===== src/rtl/bitty_sequencer_if.sv =====
// Sequencer-side bundle: start/stop control, instruction memory read port,
// core issue handshake and status. master = sequencer, slave = environment.
interface bitty_sequencer_if #(
   parameter int ADDR_W = 8
);
   logic              start;
   logic              stop;
   logic              mem_rd_en;
   logic [ADDR_W-1:0] mem_addr;
   logic [15:0]       mem_rdata;
   logic [15:0]       instruction;
   logic              run;
   logic              done;
   logic [ADDR_W-1:0] pc;
   logic [15:0]       instr_count;
   logic              busy;
   logic              halted;
   logic              error;

   modport master (
      input  start, stop, mem_rdata, done,
      output mem_rd_en, mem_addr, instruction, run, pc, instr_count, busy, halted, error
   );

   modport slave (
      output start, stop, mem_rdata, done,
      input  mem_rd_en, mem_addr, instruction, run, pc, instr_count, busy, halted, error
   );
endinterface


===== src/rtl/bitty_sequencer.sv =====
// Fetch/issue sequencer: 3 cycles start-to-run, then waits on done; stop only takes effect at an
// instruction boundary, a hung core trips the watchdog. BITTY_SEQ_HALT_EN makes 16'hFFFF a halt word.
module bitty_sequencer #(
   parameter int ADDR_W  = 8,
   parameter int TIMEOUT = 64
) (
   input  logic              clk,
   input  logic              reset,
   bitty_sequencer_if.master bus
);
   localparam int WD_W = $clog2(TIMEOUT + 1);

   typedef enum logic [2:0] {
      S_IDLE,
      S_FETCH,
      S_LATCH,
      S_ISSUE,
      S_WAIT
   } state_t;

   state_t            state_q, state_d;
   logic [ADDR_W-1:0] pc_q, pc_d;
   logic [15:0]       instr_q, instr_d;
   logic [15:0]       count_q, count_d;
   logic [WD_W-1:0]   wd_q, wd_d;
   logic              stop_pend_q, stop_pend_d;
   logic              halted_q, halted_d;
   logic              error_q, error_d;
   logic              run_q, run_d;
   logic              rd_en_q, rd_en_d;
   logic              busy_q, busy_d;
   logic              is_halt;

`ifdef BITTY_SEQ_HALT_EN
   assign is_halt = (bus.mem_rdata == 16'hFFFF);
`else
   assign is_halt = 1'b0;
`endif

   always_comb begin
      state_d     = state_q;
      pc_d        = pc_q;
      instr_d     = instr_q;
      count_d     = count_q;
      wd_d        = wd_q;
      stop_pend_d = stop_pend_q;
      halted_d    = halted_q;
      error_d     = error_q;

      if (state_q != S_IDLE && bus.stop) begin
         stop_pend_d = 1'b1;
      end

      case (state_q)
         S_IDLE: begin
            if (bus.start && !bus.stop) begin
               state_d     = S_FETCH;
               halted_d    = 1'b0;
               error_d     = 1'b0;
               stop_pend_d = 1'b0;
            end
         end
         S_FETCH: state_d = S_LATCH;
         S_LATCH: begin
            // A halt word is dropped and the PC keeps pointing at it, so a restart halts again.
            if (is_halt) begin
               halted_d    = 1'b1;
               stop_pend_d = 1'b0;
               state_d     = S_IDLE;
            end else begin
               instr_d = bus.mem_rdata;
               state_d = S_ISSUE;
            end
         end
         S_ISSUE: begin
            wd_d    = '0;
            state_d = S_WAIT;
         end
         S_WAIT: begin
            // done takes priority over a watchdog expiring in the same cycle.
            if (bus.done) begin
               pc_d    = pc_q + ADDR_W'(1);
               count_d = count_q + 16'd1;
               if (stop_pend_q || bus.stop) begin
                  stop_pend_d = 1'b0;
                  state_d     = S_IDLE;
               end else begin
                  state_d = S_FETCH;
               end
            end else if (wd_q == WD_W'(TIMEOUT - 1)) begin
               error_d     = 1'b1;
               stop_pend_d = 1'b0;
               state_d     = S_IDLE;
            end else begin
               wd_d = wd_q + WD_W'(1);
            end
         end
         default: state_d = S_IDLE;
      endcase

      // Outputs are decoded from the next state so they are registered alongside it.
      run_d   = (state_d == S_ISSUE);
      rd_en_d = (state_d == S_FETCH);
      busy_d  = (state_d != S_IDLE);
   end

   always_ff @(posedge clk or posedge reset) begin
      if (reset) begin
         state_q     <= S_IDLE;
         pc_q        <= '0;
         instr_q     <= 16'h0000;
         count_q     <= 16'h0000;
         wd_q        <= '0;
         stop_pend_q <= 1'b0;
         halted_q    <= 1'b0;
         error_q     <= 1'b0;
         run_q       <= 1'b0;
         rd_en_q     <= 1'b0;
         busy_q      <= 1'b0;
      end else begin
         state_q     <= state_d;
         pc_q        <= pc_d;
         instr_q     <= instr_d;
         count_q     <= count_d;
         wd_q        <= wd_d;
         stop_pend_q <= stop_pend_d;
         halted_q    <= halted_d;
         error_q     <= error_d;
         run_q       <= run_d;
         rd_en_q     <= rd_en_d;
         busy_q      <= busy_d;
      end
   end

   assign bus.mem_rd_en   = rd_en_q;
   assign bus.mem_addr    = pc_q;
   assign bus.instruction = instr_q;
   assign bus.run         = run_q;
   assign bus.pc          = pc_q;
   assign bus.instr_count = count_q;
   assign bus.busy        = busy_q;
   assign bus.halted      = halted_q;
   assign bus.error       = error_q;
endmodule


===== src/flat_wrapper.sv =====
// flat-port wrapper written by rule: the top's interface ports become plain ports
module bitty_sequencer_flat 
#(
   parameter int ADDR_W  = 8,
   parameter int TIMEOUT = 64
)
  (clk, reset, bus_start, bus_stop, bus_mem_rdata, bus_done, bus_mem_rd_en, bus_mem_addr, bus_instruction, bus_run, bus_pc, bus_instr_count, bus_busy, bus_halted, bus_error);
  bitty_sequencer_if #(.ADDR_W(ADDR_W)) bus_i ();
  input  logic clk;
  input  logic reset;
  input wire logic [$bits(bus_i.start)-1:0] bus_start;
  input wire logic [$bits(bus_i.stop)-1:0] bus_stop;
  input wire logic [$bits(bus_i.mem_rdata)-1:0] bus_mem_rdata;
  input wire logic [$bits(bus_i.done)-1:0] bus_done;
  output wire logic [$bits(bus_i.mem_rd_en)-1:0] bus_mem_rd_en;
  output wire logic [$bits(bus_i.mem_addr)-1:0] bus_mem_addr;
  output wire logic [$bits(bus_i.instruction)-1:0] bus_instruction;
  output wire logic [$bits(bus_i.run)-1:0] bus_run;
  output wire logic [$bits(bus_i.pc)-1:0] bus_pc;
  output wire logic [$bits(bus_i.instr_count)-1:0] bus_instr_count;
  output wire logic [$bits(bus_i.busy)-1:0] bus_busy;
  output wire logic [$bits(bus_i.halted)-1:0] bus_halted;
  output wire logic [$bits(bus_i.error)-1:0] bus_error;
  assign bus_i.start = bus_start;
  assign bus_i.stop = bus_stop;
  assign bus_i.mem_rdata = bus_mem_rdata;
  assign bus_i.done = bus_done;
  assign bus_mem_rd_en = bus_i.mem_rd_en;
  assign bus_mem_addr = bus_i.mem_addr;
  assign bus_instruction = bus_i.instruction;
  assign bus_run = bus_i.run;
  assign bus_pc = bus_i.pc;
  assign bus_instr_count = bus_i.instr_count;
  assign bus_busy = bus_i.busy;
  assign bus_halted = bus_i.halted;
  assign bus_error = bus_i.error;
  bitty_sequencer #(.ADDR_W(ADDR_W), .TIMEOUT(TIMEOUT)) u_core (.clk(clk), .reset(reset), .bus(bus_i));
endmodule

===== config.mk =====
export PLATFORM = asap7
export DESIGN_NAME = bitty_sequencer_flat
export DESIGN_NICKNAME = d
export VERILOG_FILES = /design/src/rtl/bitty_sequencer_if.sv /design/src/rtl/bitty_sequencer.sv /design/src/flat_wrapper.sv
export SDC_FILE = /design/constraint.sdc
export NUM_CORES = 1
export LEC_CHECK = 0
export BUFFER_PORTS_ARGS = -buffer_cell BUFx4_ASAP7_75t_R
export CORE_UTILIZATION = 55
export CORNER = BC
export DETAILED_ROUTE_END_ITERATION = 16
export PLACE_DENSITY = 0.85
export SLEW_MARGIN = 30
export SYNTH_ARGS = -nofsm -noshare
export SYNTH_HDL_FRONTEND = slang
export SYNTH_SLANG_ARGS = --single-unit

===== constraint.sdc =====
# times in ps, capacitances in fF
create_clock -name clk -period 272 [get_ports clk]
set_input_delay 13.6 -clock clk [delete_from_list [all_inputs] [get_ports clk]]
set_output_delay 13.6 -clock clk [all_outputs]
set_load 5 [all_outputs]

## Word level (Yosys, flattened, before mapping)

Cells that the tools add are included.

| storage, ports and cells | value |
|---|---|
| register bits | 55 |
| output and inout port bits | 53 |
| word-level logic and storage cells | 54 |

| cells by class | value |
|---|---|
| add/subtract/negate cells | 3 |
| eq/ne operators | 11 |
| muxes and demuxes | 18 |
| reductions and logical operators | 12 |

Operators by type and width:

| operator | number |
|---|---|
| $add A16 B1 Y16 const B | 1 |
| $pmux W3 S5 | 1 |
| $mux W7 | 2 |
| $pmux W7 S2 | 1 |
| $eq A3 B2 Y1 const B | 3 |
| $mux W1 | 9 |
| $mux W3 | 3 |
| $add A8 B1 Y8 const B | 1 |
| $add A7 B1 Y7 const B | 1 |
| $eq A7 B6 Y1 const B | 1 |
| $eq A3 B1 Y1 const B | 2 |
| $reduce_bool A3 Y1 | 2 |
| $ne A2 B1 Y1 const B | 2 |
| $ne A2 B2 Y1 const B | 2 |
| $pmux W1 S2 | 2 |
| $reduce_and A4 Y1 | 1 |
| $reduce_bool A2 Y1 | 2 |
| $eq A3 B3 Y1 const B | 1 |
| $logic_not A3 Y1 | 1 |
| $reduce_and A3 Y1 | 1 |
| $logic_and A1 B1 Y1 | 2 |
| $reduce_and A2 Y1 | 1 |
| $logic_not A1 Y1 | 1 |
| $logic_or A1 B1 Y1 | 1 |

## Longest topological paths before layout

Gate-level depths: netlist of run 1.

| depth | value |
|---|---|
| word-level depth | 6 |
| mapped depth | 6 |
| gate-level depth less buffers | 5 |

## Worst setup path before layout of run 1

Ideal clock, no wire load.

| timing path | value |
|---|---|
| path kind | register to register |
| start | register u_core.count_q[1] (netlist: u_core.bus.instr_count[1]) |
| end | register u_core.count_q[14] (netlist: u_core.bus.instr_count[14]) |
| library setup time | 15.6 ps |
| arrival time | 168.3 ps |
| required time | 256.4 ps |
| slack | 88.1 ps |
| cell stages (with the launch flop) | 6 |
| buffers on the path | 1 |
| period minus slack after synthesis | 183.9 ps |
| cell sequence | DFFASRHQNx1 > OR3x1 > OR4x1 > BUFx6f > OR5x1 > XNOR2x1 |

| between the ends | value |
|---|---|
| word-level cells in the longest chain between the ends | 1 |

Ends and longest elaborated chain:

| item | line | text |
|---|---|---|
| start: declaration | bitty_sequencer.sv:24 | `logic [15:0] count_q, count_d;` |
| start signal: assignment | bitty_sequencer.sv:124 | `count_q <= count_d;` |
| $add A16 B1 Y16 | bitty_sequencer.sv:83 | `count_d = count_q + 16'd1;` |

No other way between the ends.
A chain may end at the register's enable or synchronous reset.

## Worst setup path after layout of run 1

| timing path | value |
|---|---|
| start | register u_core.count_q[1] (netlist: u_core.bus.instr_count[1]) |
| end | register u_core.count_q[9] (netlist: u_core.bus.instr_count[9]) |

Same word-level chain as after synthesis.

==> results of run 1 <==
## power groups by stage
stage	Sequential (uW)	Combinational [uW]	Clock, uW
after floorplan	518	617	0
after global placement	532	812	0
after detailed placement	537	819	0
after CTS	528	827	120
after global routing	536	854	128
final	528	826	117
## state kept, by name, summed over array words and instances (netlist names)
| signal | cells |
|---|---|
| u_core.bus.mem_rd_en | 1 |
| u_core.bus.busy | 1 |
| u_core.wd_q | 7 |
| u_core.bus.error | 1 |
| u_core.bus.mem_addr | 8 |
| u_core.bus.instr_count | 16 |
| u_core.stop_pend_q | 1 |
| u_core.state_q | 3 |
| u_core.bus.run | 1 |
| u_core.bus.instruction | 16 |
## cell usage in the layout (no fill, tap or decap)
master / synthesis / final
OAI21x1: 5 / 5
OR3x1: 14 / 14
AO211x2: 1 / 1
INVx4: 0 / 1
OR5x1: 5 / 5
AND3x1: 6 / 6
TIEHIx1: 1 / 55
AOI21x1: 2 / 2
INVx1: 56 / 56
OA211x2: 1 / 1
INVx2: 2 / 2
NOR2x1: 5 / 5
OA21x2: 22 / 22
BUFx3: 2 / 2
BUFx4: 0 / 72
OR4x1: 10 / 10
NAND2x1: 2 / 2
AND2x2: 9 / 9
AO221x1: 1 / 1
DFFASRHQNx1: 55 / 55
AO32x1: 3 / 3
BUFx2: 11 / 26
AO21x1: 4 / 4
XOR2x2: 1 / 1
XNOR2x2: 17 / 17
AOI211x1: 1 / 1
AND4x1: 3 / 3
OR2x2: 21 / 21
INVx3: 1 / 1
TIELOx1: 1 / 1
XNOR2x1: 3 / 3
OR3x2: 1 / 1
## worst min-delay path by stage
stage,to,depth (start not counted),from
after floorplan,u_core.stop_pend_q,1,bus_stop
after global placement,u_core.stop_pend_q,2,bus_stop
after detailed placement,u_core.stop_pend_q,2,bus_stop
after CTS,u_core.bus.error,3,bus_start
after global routing,u_core.bus.instruction[4],4,bus_mem_rdata[4]
final,u_core.bus.instr_count[13],3,reset
## worst max-delay path, stage by stage, from the launching register on
cell and delay [ps]:
DFFASRHQNx1 56, OR3x1 25, OR4x1 53, OR5x1 40, XNOR2x2 21
## cell type report
type / instances / share of cell area [%]
Clock buffer: 5 / 0.6997
Clock inverter: 1 / 0.1679
Inverter: 59 / 5.066
Multi-Input combinational cell: 137 / 28.49
Sequential cell: 55 / 40.02
Tap cell: 62 / 3.470
Tie cell: 56 / 4.702
Timing Repair Buffer: 95 / 17.38
## logic make-up (layout without fill, tap and decap cells)
logic type / after synthesis / after routing
XOR/XNOR: 21 / 21
other: 2 / 56
AO/OA/AOI/OAI: 40 / 40
buffers and inverters: 74 / 160
flip-flops: 55 / 55
AND/OR/NAND/NOR: 76 / 76
## per-layer routing
layer	track usage (%)	up-vias	part of all wire, %
M1	-	1060	-
M2	18.60	1471	34
M3	16.34	209	49
M4	3.453	43	12
M5	2.906	0	4.6
M6	0	0	0
M7	0	-	0
## stage by stage
stage                     hold WS, ps  instance area (um^2)  setup slack [ps]  power, uW
after global routing            6.587                 52.09             55.21       1518
final                           5.528                 52.09             60.37       1471
after detailed placement        36.82                 50.11             67.89       1356
after CTS                      0.7130                 51.88             62.06       1475
after global placement          36.68                 50.11             70.50       1344
after floorplan                 18.03                 42.05             88.08       1135
## timing repair
action / CTS / global route
hold endpoints to repair: 18 / 2
endpoints found under the setup margin: 0 / 0
hold buffers: 18 / 3
==> run metrics, run 1 <==
CP Capture Type flip-flop; area share of fa/ha/maj cells after synthesis 0%; cell-internal power 864.8 uW; Die Ht 10.49 um; Relative slew margins 60.77%; main area contributors after synthesis DFFASRHQNx1 53%, XNOR2x2 6.9%, INVx1 6.2%; Setup crit start u_core.bus.instr_count[1]; pwr dens 28240 nW/um^2; post_cts resized 0; Fillers 340; DR iter-0 viols 73; simple-gate share of the synthesized area about 18%; M3 WL 356 um; FP Rows 31; clock sinks 55; setup repair bufs after CTS 0; Num CTS Buffers 5; vias in the first global route 2615; outcome finished clean; net load switching power 606.2 uW; most frequent cell after synthesis INVx1; area occupied by multi-input gates 14.84 um^2; wl on M2 246 um; FMAX between 4000 and 5000 MHz; io pins 74; CP Class flip-flop to flip-flop; Max clock buf depth 2; Final Hold Vio Count 0; Fin Setup TNS 0 ps; initial core utilization 56.29%; Vias/cell 5.921; # H-tree levels 2; Final Wtd Congestion approximately 0.57; Worst Path Required 302 ps; M4 WL post-DR 85 um; Layout Utilization about three quarters; unique cell type count in the Yosys netlist 31; Logic pwr share 56.2%; Finished Layout Cells 470; final wirelength about 720 um; Slew Limit Fails 0; clock root cell BUFx2; clock power share slightly below 8%; drt first pass iters 4; Critical R2R Launch u_core.bus.instr_count[1]; Yosys Warn Count 1; sw frac 41.21%; maximum vdd drop around 0.0061 V; vias after detailed routing 2783; register area share after synthesis 52.53%; first-pass GRT wire length 1204 um; share of cells above drive strength 1 around 43%; dpl hpwl around 550 um; Clock Latency Late Sink 42 ps; core area 70.51 um^2; flop2flop setup slack between 60 and 70 ps; Reg power frac 35.9%; wire per inst 1.536 um; area share of xor/xnor cells in the synthesized design 8.597%; maximum fanout along the worst path 13; Reg2Reg Depth 4; RSZ-0062 raised after global routing false; Die Width 10.49 um; min Tclk post-route 211.6 ps; largest family of logic cells by synthesized area simple AND/OR/NAND/NOR gates; number of cells after detailed placement 443; Worst Hold Class input port to asynchronous set/reset pin; Avg Inst Size Synth 0.1481 um^2; synthesis-to-layout area growth 31.26%; Synth area leader DFFASRHQNx1; # diodes 0; Post-Route Skew 3.904 ps; Synth top area share 52.53%; CTS tree done; I/O Buffers a little over 70; pin count of the biggest net entering global routing 56; Compound-Gate Fraction of Synth Area 11.17%; max_cap viols 0; FF+latch count, synth 55; NumNets Final 430; CTS clk-pin slew, worst paths 33 ps; worst slew pin tran 125.5 ps; die area 110.1 um^2; total grt overflow 0; Async SR Flop Fraction 100.0%; Synth Cell Area between 30 and 40 um^2; RR Endpoint u_core.bus.instr_count[9]; Global Route Usage Sum 8.385%; Post-DRT Antenna Nets 0; register area 20.85 um^2; DRC 0; P_leak between 0.02 and 0.03 uW; setup violators final 0; Post-Synthesis Cells 268; Critical Path AT approximately 240 ps; Setup crit end u_core.bus.instr_count[9]; main flop type after synthesis DFFASRHQNx1; Tcrit/Tclk final 77.81%; Post-synth top cells 56 x INVx1, 55 x DFFASRHQNx1, 22 x OA21x2; CP startpoint kind flip-flop
(Power assumes the default switching activity.)
==> run 2, diff against run 1 <==
CORE_UTILIZATION = 54   (was 55)
PLACE_DENSITY = 0.84   (was 0.85)
clock period = 210 ps   (was 272 ps; I/O delays follow)
==> run metrics, run 2 (synthesis gave the netlist of run 1 again) <==
outcome finished clean; Final Wtd Congestion 0.5802; Worst path max stage delay 56 ps; DR iter-0 viols 88; vias after detailed routing 2829; crit path buf inv count 0; clock power share 9.1%; drt first pass iters 4; Clock Latency Late Sink 44 ps; cell-internal power ~1200 uW; pre-CTS setup slack 9.891 ps; wire per inst 1.524 um; net load switching power slightly above 800 uW; Slew Limit Fails 0; CTS tree done; Fillers between 300 and 400; max_cap viols 0; Post-DRT Antenna Nets 0; worst slew pin tran 103.2 ps; Die Width 10.57 um; setup violators final 0; min Tclk post-route about 200 ps; Logic pwr share 57.2%; Layout Utilization 74.62%; sw frac 41.08%; Max clock buf depth 2; Die Ht ~11 um; commonest non-fill, non-tap cell in the layout BUFx4; Critical Path AT 229 ps; Reg power frac approximately 34%; Fin Setup TNS 0 ps; Worst path slowest cell DFFASRHQNx1; M4 WL post-DR 84 um; RSZ-0062 raised after global routing false; CP cell instances NAND2x1 > OR4x2 > OR5x1 > XNOR2x2; CP Capture Type flip-flop; PnR worst setup slack 13.96 ps; Top delay family on crit path simple AND/OR/NAND/NOR gates; CP Class flip-flop to flip-flop; first-pass GRT wire length 1229 um; dpl hpwl around 560 um; total grt overflow 0; CP startpoint kind flip-flop; I/O Buffers 72; final wirelength 736 um; die area 111.8 um^2; wl on M2 between 200 and 300 um; pin count of the biggest net entering global routing 41; top sig layer M5; Tcrit/Tclk final 93.35%; FP Rows 31; vias in the first global route approximately 2800; NumNets Final 441; io pins 74; Final Hold Vio Count 0; DRC 0; M3 WL around 370 um; pwr dens 36870 nW/um^2; # H-tree levels 2; clock sinks 55; maximum vdd drop 0.008347 V; maximum fanout along the worst path 13; synthesis-to-layout area growth 34.28%; initial core utilization 55.57%; # diodes 0; Num CTS Buffers 5; Vias/cell 5.857; core area 71.41 um^2; Post-Route Skew between 4 and 5 ps; P_leak between 0.02 and 0.03 uW; Worst Hold Class input port to flip-flop; setup repair bufs after CTS 0; Global Route Usage Sum between 8 and 9%; share of cells above drive strength 1 a little under half; CTS clk-pin slew, worst paths 39 ps; Worst Path Required approximately 240 ps; Relative slew margins roughly two thirds; FMAX 5101 MHz; commonest cells after routing, fill and taps aside 72 x BUFx4, 56 x INVx1, 55 x DFFASRHQNx1, 55 x TIEHIx1, 28 x BUFx2; clock root cell BUFx2
[run 2: cell types whose count changed in the layout (fill, tap and decap cells not counted)]
cell,previous run,this run
BUFx6f,0,1
INVx4,1,0
INVx3,1,2
INVx5,0,2
BUFx2,26,28
OR4x1,10,9
BUFx3,2,10
OR4x2,0,1
[run 2: through the flow]
stage                     hold WS [ps]  instances  area, um^2  total power [uW]
after global routing             2.167        483       53.29              2025
after detailed placement         33.52        452       50.96              1788
after global placement           33.62        452       50.96              1776
after CTS                        3.801        483       53.28              1971
final                            4.901        483       53.29              1965
after floorplan                  14.93        322       42.05              1469
[run 2: worst paths after layout]
check	from	slack, ps	depth (start not counted)	end
max	u_core.state_q[0]	14	4	u_core.bus.instr_count[9]
min	bus_mem_rdata[6]	5	4	u_core.bus.instruction[6]
max reg2reg	u_core.state_q[0]	14	4	u_core.bus.instr_count[9]
min reg2reg	u_core.wd_q[6]	46	2	u_core.wd_q[6]
max in group asynchronous	reset	124	5	u_core.stop_pend_q
min in group asynchronous	reset	12	4	u_core.bus.instruction[5]
[run 2: cell type report]
class | instances | area (um^2) | area share, %
sequential | 55 | 20.85 | 39.12
multi-input combinational | 137 | 14.86 | 27.88
timing repair buffer | 106 | 10.05 | 18.85
inverter | 59 | 2.639 | 4.952
tie | 56 | 2.449 | 4.596
tap | 62 | 1.808 | 3.393
clock buffer | 5 | 0.3645 | 0.6840
clock inverter | 3 | 0.2770 | 0.5198
[run 2: tightest hold or removal path: stages]
cell and delay [ps]:
BUFx2 10, BUFx4 17, OR2x2 16, OA21x2 11
[run 2: routing by layer]
layer / GRT usage, % / vias up
M7: 0 / -
M3: 17.75 / 184
M5: 2.736 / 0
M1: - / 1083
M2: 17.63 / 1522
M6: 0 / 0
M4: 3.432 / 40
[run 2: repair_timing]
item	in CTS	in global routing
setup endpoints to repair	0	1
hold endpoints to repair	35	0
resized for setup	0	1
hold buffers	23	0
[run 2: power groups by stage]
stage	registers, uW	logic (uW)	clock network [uW]
final	663	1120	178
after global routing	671	1160	190
after CTS	663	1130	180
after detailed placement	676	1110	0
after global placement	671	1110	0
after floorplan	670	799	0
